===== config.mk =====
export PLATFORM = ihp-sg13g2
export DESIGN_NAME = xsz_pack
export DESIGN_NICKNAME = d
export VERILOG_FILES = /design/src/rtl/xsz_pkg.sv /design/src/rtl/xsz_pack_tmo.sv /design/src/rtl/xsz_pack.sv
export SDC_FILE = /design/constraint.sdc
export NUM_CORES = 1
export LEC_CHECK = 0
export ABC_CLOCK_PERIOD_IN_PS = 2200
export BUFFER_PORTS_ARGS = -buffer_cell sg13g2_buf_2
export CORE_MARGIN = 22
export CORE_UTILIZATION = 25
export DETAILED_ROUTE_END_ITERATION = 8
export PLACE_DENSITY_LB_ADDON = 0.3
export SETUP_SLACK_MARGIN = 0.1
export SYNTH_ARGS = -nofsm -noshare
export SYNTH_HDL_FRONTEND = slang
export SYNTH_SLANG_ARGS = --single-unit

===== constraint.sdc =====
create_clock -name clk -period 2.2 [get_ports clk]
set_input_delay 0.55 -clock clk [delete_from_list [all_inputs] [get_ports clk]]
set_output_delay 0.55 -clock clk [all_outputs]
set_load 0.02 [all_outputs]

===== src/rtl/xsz_pkg.sv =====
// Shared types and helpers for the xsz_pack coalescing buffer.
package xsz_pkg;

    typedef enum logic [1:0] {
        EMPTY = 2'd0,
        ACC   = 2'd1,
        OUT   = 2'd2
    } xsz_pack_st_e;

    // Lane merge for one byte: take the incoming byte only where its strobe is set.
    function automatic logic [7:0] bytemerge(input logic [7:0] old_byte,
                                             input logic [7:0] new_byte,
                                             input logic       stb);
        return stb ? new_byte : old_byte;
    endfunction

endpackage


===== src/rtl/xsz_pack_tmo.sv =====
// Idle timeout for a partially filled entry; hit requests a flush.
module xsz_pack_tmo #(
    parameter int TO = 16
) (
    input  logic clk,
    input  logic rst,
    input  logic en,
    input  logic clr,
    output logic hit
);

    localparam int CW    = (TO > 0) ? $clog2(TO + 1) : 1;
    localparam int TO_M1 = (TO > 0) ? TO - 1 : 0;
    localparam bit ENABLED = (TO > 0);

    logic [CW-1:0] cnt;

    // Counts idle cycles spent accumulating; any accept restarts the count.
    always_ff @(posedge clk) begin
        if (rst) begin
            cnt <= '0;
        end else if (clr || !en) begin
            cnt <= '0;
        end else begin
            cnt <= cnt + 1'b1;
        end
    end

    assign hit = ENABLED && en && !clr && (cnt == TO_M1[CW-1:0]);

endmodule


===== src/rtl/xsz_pack.sv =====
// Coalesces consecutive sparse lane-placed beats that hit the same wide word
// into one dense beat, with a single registered entry between s_* and m_*.
module xsz_pack
    import xsz_pkg::*;
#(
    parameter int DO = 64,
    parameter int A  = 19,
    parameter int SB = 8,
    parameter int TO = 16
) (
    input  logic            clk,
    input  logic            rst,
    input  logic            s_vld,
    output logic            s_rdy,
    input  logic [DO-1:0]   s_dat,
    input  logic [DO/8-1:0] s_stb,
    input  logic [A-1:0]    s_adr,
    input  logic [SB-1:0]   s_sb,
    input  logic            s_lst,
    output logic            m_vld,
    input  logic            m_rdy,
    output logic [DO-1:0]   m_dat,
    output logic [DO/8-1:0] m_stb,
    output logic [A-1:0]    m_adr,
    output logic [SB-1:0]   m_sb,
    output logic            m_lst
);

    localparam int SO = DO / 8;
    localparam int W  = $clog2(SO);

    xsz_pack_st_e state, state_nxt;

    logic [DO-1:0] e_dat, nxt_dat, merged_dat;
    logic [SO-1:0] e_stb, nxt_stb;
    logic [A-1:0]  e_adr, nxt_adr;
    logic [SB-1:0] e_sb, nxt_sb;
    logic          e_lst, nxt_lst;
    logic          merge_ok, accept, load, close, tmo_hit;

    assign merge_ok = (state == ACC)
                   && (s_adr[A-1:W] == e_adr[A-1:W])
                   && (s_sb == e_sb)
                   && ((s_stb & e_stb) == '0)
                   && !e_lst;

    assign s_rdy  = (state == EMPTY) || merge_ok || ((state == OUT) && m_rdy);
    assign accept = s_vld && s_rdy;
    assign load   = accept && (state != ACC);

    for (genvar i = 0; i < SO; i++) begin : g_lane
        assign merged_dat[8*i +: 8] = bytemerge(e_dat[8*i +: 8], s_dat[8*i +: 8], s_stb[i]);
    end

    // Candidate entry after this cycle's accept; only committed when accept is high.
    always_comb begin
        nxt_dat = merged_dat;
        nxt_stb = e_stb | s_stb;
        nxt_adr = e_adr;
        nxt_sb  = e_sb;
        nxt_lst = e_lst | s_lst;
        if (load) begin
            nxt_dat = s_dat;
            nxt_stb = s_stb;
            nxt_adr = {s_adr[A-1:W], {W{1'b0}}};
            nxt_sb  = s_sb;
            nxt_lst = s_lst;
        end
    end

    assign close = (&nxt_stb) || nxt_lst;

    always_comb begin
        state_nxt = state;
        case (state)
            EMPTY: if (accept) state_nxt = close ? OUT : ACC;
            ACC: begin
                if (accept)              state_nxt = close ? OUT : ACC;
                else if (s_vld || tmo_hit) state_nxt = OUT;
            end
            OUT: begin
                if (m_rdy) begin
                    if (accept) state_nxt = close ? OUT : ACC;
                    else        state_nxt = EMPTY;
                end
            end
            default: state_nxt = EMPTY;
        endcase
    end

    always_ff @(posedge clk) begin
        if (rst) begin
            state <= EMPTY;
            e_dat <= '0;
            e_stb <= '0;
            e_adr <= '0;
            e_sb  <= '0;
            e_lst <= 1'b0;
        end else begin
            state <= state_nxt;
            if (accept) begin
                e_dat <= nxt_dat;
                e_stb <= nxt_stb;
                e_adr <= nxt_adr;
                e_sb  <= nxt_sb;
                e_lst <= nxt_lst;
            end
        end
    end

    xsz_pack_tmo #(.TO(TO)) u_tmo (
        .clk (clk),
        .rst (rst),
        .en  (state == ACC),
        .clr (accept),
        .hit (tmo_hit)
    );

    assign m_vld = (state == OUT);
    assign m_dat = e_dat;
    assign m_stb = e_stb;
    assign m_adr = e_adr;
    assign m_sb  = e_sb;
    assign m_lst = e_lst;

endmodule


# Word level (Yosys, flattened, before mapping)
# Index checks and enable logic that the tools add are counted.
# W data, S select, Z words.
word_totals:
  reg_bits: 104
  out_inout_bits: 102
  word_cells: 84
op_classes:
  add_sub_neg: 1
  eq_ne: 9
  n_mux: 18
  bitwise: 3
  reduce_logical: 39
ops:
  columns: ["op", "count"]
  rows:
  - ["$mux W8", 9]
  - ["$mux W64", 1]
  - ["$reduce_and A2 Y1", 9]
  - ["$eq A16 B16 Y1", 1]
  - ["$reduce_bool A2 Y1", 8]
  - ["$mux W2", 6]
  - ["$logic_and A1 B1 Y1", 9]
  - ["$and A8 B8 Y8", 1]
  - ["$eq A8 B8 Y1", 1]
  - ["$logic_not A8 Y1", 1]
  - ["$or A8 B8 Y8", 1]
  - ["$reduce_and A8 Y1", 1]
  - ["$pmux W2 S3", 1]
  - ["$add A5 B1 Y5 const B", 1]
  - ["$eq A5 B4 Y1 const B", 1]
  - ["$logic_or A1 B1 Y1", 5]
  - ["$ne A2 B1 Y1 const B", 2]
  - ["$logic_not A1 Y1", 3]
  - ["$ne A3 B3 Y1 const B", 1]
  - ["$reduce_and A3 Y1", 1]
  - ["$eq A2 B1 Y1 const B", 1]
  - ["$eq A2 B2 Y1 const B", 1]
  - ["$logic_not A2 Y1", 1]
  - ["$ne A2 B2 Y1 const B", 1]
  - ["other kinds (3)", 3]

# Logic depth before layout (Yosys ltp)
# Gate-level depths: netlist of run 1.
logic_depth:
  word_depth: 16
  ltp_mapped: 10
  mapped_depth_nobuf: 6

# Cells and area by module
# A second synthesis of run 1 with hierarchy kept.
unflattened:
  cells_unflattened: 513
  area_unflattened_um2: 9238.8
modules_own_cells:
  columns: ["mod", "instances", "cells_each", "area_each_um2", "seq_area_each_um2"]
  rows:
  - ["xsz_pack", 1, 492, 8836.0, 4849.9]
  - ["xsz_pack_tmo", 1, 21, 402.8, 244.9]

# Least setup slack after synthesis of run 1
# OpenSTA, ideal clock, no wires.
synth_timing:
  path_type: "input port to flip-flop"
  from: "in s_adr[16]"
  to: "reg e_dat[39] (netlist: m_dat[39])"
  setup_time_ps: 120
  t_arrival_ps: 1659
  required_ps: 2080
  setup_slack_ps: 420
  cell_stages: 9
  n_path_buf: 3
  path_cell_list: "xor2_1 > nor4_1 > nand4_1 > or4_1 > buf_4 > buf_8 > buf_8 > or4_1 > nand3b_1"
synth_between:
  elab_chain_len: 11
  elab_cells_between_ends: 12
synth_rtl:
  columns: ["item", "line", "source"]
  rows:
  - ["start: declaration", "xsz_pack.sv:17", "input logic [A-1:0] s_adr,"]
  - ["$eq A16 B16 Y1 (*)", "xsz_pack.sv:42", "&& (s_adr[A-1:W] == e_adr[A-1:W])"]
  - ["$logic_and A1 B1 Y1 (*)", "xsz_pack.sv:42", null]
  - ["$logic_and A1 B1 Y1 (*)", "xsz_pack.sv:43", "&& (s_sb == e_sb)"]
  - ["$logic_and A1 B1 Y1 (*)", "xsz_pack.sv:44", "&& ((s_stb & e_stb) == '0)"]
  - ["$logic_and A1 B1 Y1 (*)", "xsz_pack.sv:45", "&& !e_lst;"]
  - ["$logic_or A1 B1 Y1 (*) (2 in a row)", "xsz_pack.sv:47", "assign s_rdy = (state == EMPTY) || merge_ok || ((state == OUT) && m_rdy);"]
  - ["$logic_and A1 B1 Y1 (*)", "xsz_pack.sv:48", "assign accept = s_vld && s_rdy;"]
  - ["$logic_and A1 B1 Y1", "xsz_pack.sv:49", "assign load = accept && (state != ACC);"]
  - ["$reduce_bool A2 Y1 (no source line)", null, null]
  - ["$reduce_and A2 Y1 (no source line)", null, null]
  - ["end signal: assignment", "xsz_pack.sv:102", "e_dat <= nxt_dat;"]
  - ["end: declaration", "xsz_pack.sv:34", "logic [DO-1:0] e_dat, nxt_dat, merged_dat;"]
# Mark *: on every way between the ends. The rest lies on a longest branch, timed or not.
# A chain may end at the register's enable or synchronous reset.

# Worst setup path in the final report of run 1
layout_timing:
  from: "in s_adr[3]"
  to: "out s_rdy"
layout_between:
  elab_chain_len: 7
layout_rtl:
  columns: ["item", "line", "source"]
  rows:
  - ["$eq A16 B16 Y1", "xsz_pack.sv:42", null]
  - ["$logic_and A1 B1 Y1", "xsz_pack.sv:42", null]
  - ["$logic_and A1 B1 Y1", "xsz_pack.sv:43", null]
  - ["$logic_and A1 B1 Y1", "xsz_pack.sv:44", null]
  - ["$logic_and A1 B1 Y1", "xsz_pack.sv:45", null]
  - ["$logic_or A1 B1 Y1 (2 in a row)", "xsz_pack.sv:47", null]
  - ["end: declaration", "xsz_pack.sv:14", "output logic s_rdy,"]
# Every way passes these cells.

==> results.md, run 1 <==
* Share of layout cells above drive strength 1 at 0.206
* CTS Buffer Depth at 2
* CP arrival at 1.46 ns
* Synth Flop Type: dfrbpq_1
* Critical path cell sequence: buf_2 > xor2_1 > nor4_2 > nand4_1 > nor3_1 > or2_1 > buf_2
* Largest family of logic cells by synthesized area: simple AND/OR/NAND/NOR gates
* Fmax at 497 MHz
* Clock-pin slew of the registers on the worst-case setup and hold paths at 0.03 ns
* Final Skew at ~0.011 ns
* Compound-gate portion of the synthesized area at 0.0713
* Synth area leaders: dfrbpq_1 42%, nor2b_1 7.6%, or4_1 7.5%
* Non-Filler Instances at around 1200
* Worst-margin pin slew at 0.423 ns
* Initial antenna violation count at 0
* Mux share of post-synthesis cell area at 0
* Worst hold start: m_sb[6]$_SDFFE_PP0P_
* Ports at 206
* Nets at ~1300
* Die X at ~260 um
* Clock net sink count at 104
* Tightest Hold Check Type: reg2reg
* Largest stage delay on the critical path at ~0.21 ns
* # rows at 57
* Final hold violations at 0
* Peak VDD IR at 5.45 mV
* Wire per inst at 28.2 um
* CTS buffer count at 17
* Filler cells at 3183
* Synth Area per Inst at between 10 and 15 um^2
* Vias at between 6000 and 7000
* Yosys top cell by area: dfrbpq_1
* Antenna Cells at 0
* DP Worst Slack at -0.0526 ns
* Total global routing track utilization at 0.0637
* Crit path max-delay cell type: nor4_2
* 1st-iter DRT viols at 274
* Most common cell in the netlist: dfrbpq_1
* Total die area at 69600 um^2
* Setup CP Type: in2out
* Hold path depth at 2
* CTS tree: built
* CTS Root Cell: buf_8
* Final WS setup at ~0.19 ns
* Yosys warns at 1
* Detailed Place HPWL at 26.7 mm
* Simple-Gate Fraction of Synth Area at 0.400
* Status: finished, violations left
* XOR/XNOR Fraction of Synth Area at 0.0277
* Port Buffers at 199
* Max_cap viols at 0
* Worst R2R Path Depth at 12
* Initial Utilization at 0.255
* Worst Hold End: m_sb[6]$_SDFFE_PP0P_
* Global-route wire length before repair at around 50 mm
* Post-route ant nets at 0
* Pin count of the biggest net entering global routing at 17
* Delay-heaviest family, CP: simple AND/OR/NAND/NOR gates
* Normalized max-slew margin at 0.831
* CP Capture Type: output port
* Pins over their fanout limit at 1
* Post-synth top cells: 104 x dfrbpq_1, 101 x nor2b_1, 99 x nand3_1
* Final setup viols at 0
* Max-slew violation count at 0
* Syn Inst Count at 818
* Tapcell Cnt at 0
* Core Box Area at about 47000 um^2
* DRT Pass-1 Iters at 4
* Post-Route WL at around 34 mm
* Number of remaining DRC errors at 0
* Register area share after synthesis at 0.422
* Worst path bufs/invs at 2
* Power Dens Cells at 329 nW/um^2
* Post-synthesis cell type count at 29
* Yosys top cell area share at 0.422
* Area Overhead vs Synth at 31.0%
* Synth Register Bits at 104
* FF-to-FF Start: m_adr[16]$_SDFFE_PP0P_
* Fin crit share at 0.915
* Clock latency on the worst-skew pair at approximately 0.31 ns
* Die Y at 264 um
* Violations in the final reports: fanout limit
* Vias in the first global route at approximately 7000
* Placer Congestion at 0.544
* Synth Cell Area at between 10000 and 15000 um^2
* Required time of the critical path at 1.65 ns
* GRT overflow at 0
* Startpoint types: input pin
* Vias/cell at 5.68
* CTS HTree Levels at 4
* Most common cell type on the critical path: buf_2
* Static Leak at 2030 nW
* RSZ-0062 raised after global routing: yes
* Fin crit period at 2.01 ns
* Capture point of the worst reg-to-reg path: m_dat[24]$_SDFFE_PP0P_
* Flop-to-flop setup slack at slightly below 0.5 ns
* Placed cell count at 1165
* Critical path fanouts, max at 2
[power by group]
part,total [W],internal [W],switching (W)
Sequential,0.00277,0.00272,0.0000547
Clock,0.00174,0.00110,0.000640
Combinational,0.000687,0.000294,0.000394
Total,0.00520,0.00411,0.00109
[through the flow]
step                instance area [um^2]  hold slack [ns]  setup TNS, ns   util  power (W)
floorplan                          12800            0.293              0      -    0.00318
global placement                   14900            0.307              0  0.316    0.00348
detailed placement                 15000            0.311         -0.132  0.316    0.00349
CTS                                15800            0.320              0  0.333    0.00527
global route                       15800            0.337              0  0.335    0.00542
finish                             15800            0.319              0  0.335    0.00520
[cell type report]
class,instances,area [um^2],area share
multi-input combinational,592,6060,0.383
timing repair buffer,328,2890,0.183
sequential,104,5090,0.322
clock buffer,17,749,0.0474
clock inverter,8,43.5,0.00275
inverter,37,201,0.0127
tie,107,777,0.0491
[how the worst max path moves through the flow]
stage / start / to / slack (ns) / depth (start not counted)
2_1_floorplan: s_adr[16] / m_dat[39]$_SDFFE_PP0P_ / 0.42 / 9
3_3_place_gp: s_sb[6] / m_dat[46]$_SDFFE_PP0P_ / 0.07 / 10
3_5_place_dp: s_sb[6] / m_dat[24]$_SDFFE_PP0P_ / -0.05 / 12
4_1_cts: s_sb[6] / s_rdy / 0.10 / 7
5_1_grt: s_adr[11] / s_rdy / 0.07 / 7
6_report: s_adr[3] / s_rdy / 0.19 / 7
[sequential cells by signal (all words and copies together), names as in the netlist]
register   flops
state          2
m_dat         64
m_adr         16
m_stb          8
m_lst          1
m_sb           8
u_tmo.cnt      5
[layer usage]
layer | routed length [um] | track usage | vias to the layer above
Metal2 | 17700 | 0.154 | 3093
Metal4 | 511 | 0 | 0
Metal3 | 15500 | 0.106 | 85
Metal1 | - | - | 3602
Metal5 | 0 | 0 | -
[placed cells by master (no fill, tap or decap), drive strengths merged]
cell and count:
buf 345, dfrbpq 104, and2 2, nor4 16, a22oi 36, o21ai 18, inv 45, a221oi 2
a21o 4, nand2 83, or2 5, a21oi 25, or3 2, xnor2 1, tiehi 104, or4 62
nand2b 21, nand3 99, nand3b 45, nand4 34, tielo 3, xor2 22, nor2b 102, nor3 2
nor2 11
[logic make-up (layout without fill, tap and decap cells)]
group | after synthesis | after routing
compound gates | 85 | 85
xor+xnor | 23 | 23
buf+inv | 120 | 390
flops | 104 | 104
other cells | 2 | 107
simple gates | 484 | 484
[worst reg2reg max path, delay by kind of cell, from the launching register on]
| family | cells | stage delay [ns] |
|---|---|---|
| buf+inv | 6 | 0.64 |
| simple gates | 5 | 0.65 |
| xor+xnor | 1 | 0.11 |
| flops | 1 | 0.19 |
[repair_timing]
item / CTS / global route
setup buffers: 0 / 3
hold buffers: 0 / 0
endpoints found under the setup margin: 1 / 1
pin swaps: 0 / 2
gates resized for setup: 1 / 3
Power figures use the tool's default switching activity.
==> run 2: changes to the inputs <==
--- a/config.mk
+++ b/config.mk
@@ -11,6 +11,7 @@
 export CORE_UTILIZATION = 25
 export DETAILED_ROUTE_END_ITERATION = 8
 export PLACE_DENSITY_LB_ADDON = 0.3
+export RECOVER_POWER = 25
 export SETUP_SLACK_MARGIN = 0.1
 export SYNTH_ARGS = -nofsm -noshare
 export SYNTH_HDL_FRONTEND = slang
==> results.md, run 2 (synthesis results as in run 1) <==
* Status: finished, violations left (unchanged)
* Violations in the final reports: fanout limit (unchanged)
* Required time of the critical path at 1.65 ns (about the same)
* Startpoint types: input pin (unchanged)
* Max reg flops at 64 (unchanged)
* Ports at 206 (unchanged)
* Power Dens Cells at 330 nW/um^2 (was 329 nW/um^2)
* Post-route ant nets at 0 (unchanged)
* Detail Route Metal4 WL at 553 um (was 511 um)
* Hold slack at 0.319 ns (about the same)
* Pins over their fanout limit at 1 (unchanged)
* Total die area at 69600 um^2 (unchanged)
* Tapcell Cnt at 0 (unchanged)
* Critical path cell sequence: buf_2 > xor2_1 > nor4_2 > nand4_1 > nor3_1 > or2_1 > buf_2 (unchanged)
* Initial Utilization at 0.255 (unchanged)
* Wire per inst at 28.2 um (about the same)
* DRT Pass-1 Iters at 6 (was 4)
* Most common cell type on the critical path: buf_2 (unchanged)
* # hold bufs at CTS at 0 (unchanged)
* 1st-iter DRT viols at 251 (was 274)
* Flop-to-flop setup slack at 0.50 ns (was 0.49 ns)
* CTS tree: built (unchanged)
* Crit path max-delay cell type: nor4_2 (unchanged)
* Total global routing track utilization at 0.0637 (unchanged)
* Vias/cell at 5.71 (was 5.68)
* Hold path depth at 2 (unchanged)
* Post-Route WL at 33.7 mm (about the same)
* CTS HTree Levels at 4 (unchanged)
* RSZ-0062 raised after global routing: yes (unchanged)
* Core Box Area at 47300 um^2 (unchanged)
* GRT overflow at 0 (unchanged)
* Worst hold start: m_sb[6]$_SDFFE_PP0P_ (unchanged)
* Port Buffers at 199 (unchanged)
* Worst R2R Path Depth at 12 (unchanged)
* Detailed Place HPWL at 26.7 mm (unchanged)
* Fin crit share at 0.918 (was 0.915)
* Number of remaining DRC errors at 0 (unchanged)
* Max_cap viols at 0 (unchanged)
* CTS Root Cell: buf_8 (unchanged)
* DRT Metal2 WL at 17.6 mm (was 17.7 mm)
* Area Overhead vs Synth at 30.3% (was 31.0%)
* Worst-margin pin slew at 0.422 ns (was 0.423 ns)
* Global-route wire length before repair at 50.3 mm (unchanged)
* CP Capture Type: output port (unchanged)
* CTS buffer count at 17 (unchanged)
* Non-Filler Instances at 1193 (unchanged)
* Static Leak at 2030 nW (about the same)
* Nets at 1291 (unchanged)
* CP arrival at 1.47 ns (was 1.46 ns)
* Worst Hold End: m_sb[6]$_SDFFE_PP0P_ (unchanged)
* Die X at 264 um (unchanged)
* Placer Congestion at 0.544 (unchanged)
* Vias in the first global route at 7092 (unchanged)
* Share of layout cells above drive strength 1 at 0.166 (was 0.206)
* Final setup viols at 0 (unchanged)
* DR WL Metal3 at 15.5 mm (about the same)
* Capture point of the worst reg-to-reg path: m_dat[24]$_SDFFE_PP0P_ (unchanged)
* Largest stage delay on the critical path at 0.21 ns (about the same)
* Clock net sink count at 104 (unchanged)
* Antenna Cells at 0 (unchanged)
* CTS Buffer Depth at 2 (unchanged)
* Final Skew at 0.0110 ns (about the same)
* Delay-heaviest family, CP: simple AND/OR/NAND/NOR gates (unchanged)
* Worst path bufs/invs at 2 (unchanged)
* Initial antenna violation count at 0 (unchanged)
* Max-slew violation count at 0 (unchanged)
* Fin crit period at 2.02 ns (was 2.01 ns)
* Commonest cells after routing, fill and taps aside: 166 x buf_2, 152 x buf_1, 104 x dfrbpq_1, 104 x tiehi, 101 x nor2b_1 (was 214 x buf_2, 104 x buf_1, 104 x dfrbpq_1, 104 x tiehi, 101 x nor2b_1)
* Die Y at 264 um (unchanged)
* Fmax at 495 MHz (was 497 MHz)
* Critical path fanouts, max at 2 (unchanged)
* Placed cell count at 1165 (unchanged)
* Peak VDD IR at 5.46 mV (was 5.45 mV)
* Tightest Hold Check Type: reg2reg (unchanged)
* Clock-pin slew of the registers on the worst-case setup and hold paths at 0.03 ns (about the same)
* Normalized max-slew margin at 0.832 (was 0.831)
* Vias at 6807 (was 6780)
* Final hold violations at 0 (unchanged)
* Pin count of the biggest net entering global routing at 17 (unchanged)
* Clock latency on the worst-skew pair at 0.31 ns (about the same)
* FF-to-FF Start: m_adr[16]$_SDFFE_PP0P_ (unchanged)
* Filler cells at 3205 (was 3183)
* # rows at 57 (unchanged)
* Commonest non-fill, non-tap cell in the layout: buf_2 (unchanged)
* Setup CP Type: in2out (unchanged)
[run 2: layer usage]
metal,track usage,up-vias,share of wire
Metal5,0,-,0
Metal3,0.106,97,0.46
Metal1,-,3602,-
Metal2,0.154,3108,0.52
Metal4,0,0,0.016
[run 2: repair_timing]
action | CTS | global route
resized for setup | 1 | 3
setup buffers | 0 | 3
pin swaps | 0 | 2
setup endpoints to repair | 1 | 1
[run 2: layout make-up]
type | count | area [um^2] | share of cell area
multi-input cells | 592 | 6060 | 0.385
flip-flops and latches | 104 | 5090 | 0.324
repair buffers | 328 | 2800 | 0.178
tie cells | 107 | 777 | 0.0494
clock buffers | 17 | 749 | 0.0476
inverters | 37 | 201 | 0.0128
clock inverters | 8 | 43.5 | 0.00277
[run 2: stage by stage]
stage          power (W)  TNS, ns  cell area [um^2]   util  setup slack, ns
2_1_floorplan    0.00318        0             12800      -            0.420
3_5_place_dp     0.00349   -0.132             15000  0.316          -0.0526
5_1_grt          0.00541        0             15700  0.333           0.0733
6_report         0.00519        0             15700  0.333            0.180
4_1_cts          0.00527        0             15800  0.333            0.102
3_3_place_gp     0.00348        0             14900  0.316           0.0667
[run 2: worst register-to-register path, delay by kind of cell, from the launching register on]
family	cells	stage delay (ns)
buf+inv	6	0.64
flops	1	0.19
simple gates	5	0.65
xor+xnor	1	0.11
[run 2: where the power goes]
group,switching [W],internal [W],total [W]
combinational,0.000394,0.000281,0.000675
sequential,0.0000544,0.00272,0.00277
clock,0.000639,0.00110,0.00174
[run 2: how the worst max path moves through the flow]
| stage | start | endpoint | slack [ns] | cells past startpoint |
|---|---|---|---|---|
| final | s_adr[3] | s_rdy | 0.18 | 7 |
| after global routing | s_adr[11] | s_rdy | 0.07 | 7 |
| after CTS | s_sb[6] | s_rdy | 0.10 | 7 |
| after detailed placement | s_sb[6] | m_dat[24]$_SDFFE_PP0P_ | -0.05 | 12 |
| after global placement | s_sb[6] | m_dat[46]$_SDFFE_PP0P_ | 0.07 | 10 |
| after floorplan | s_adr[16] | m_dat[39]$_SDFFE_PP0P_ | 0.42 | 9 |
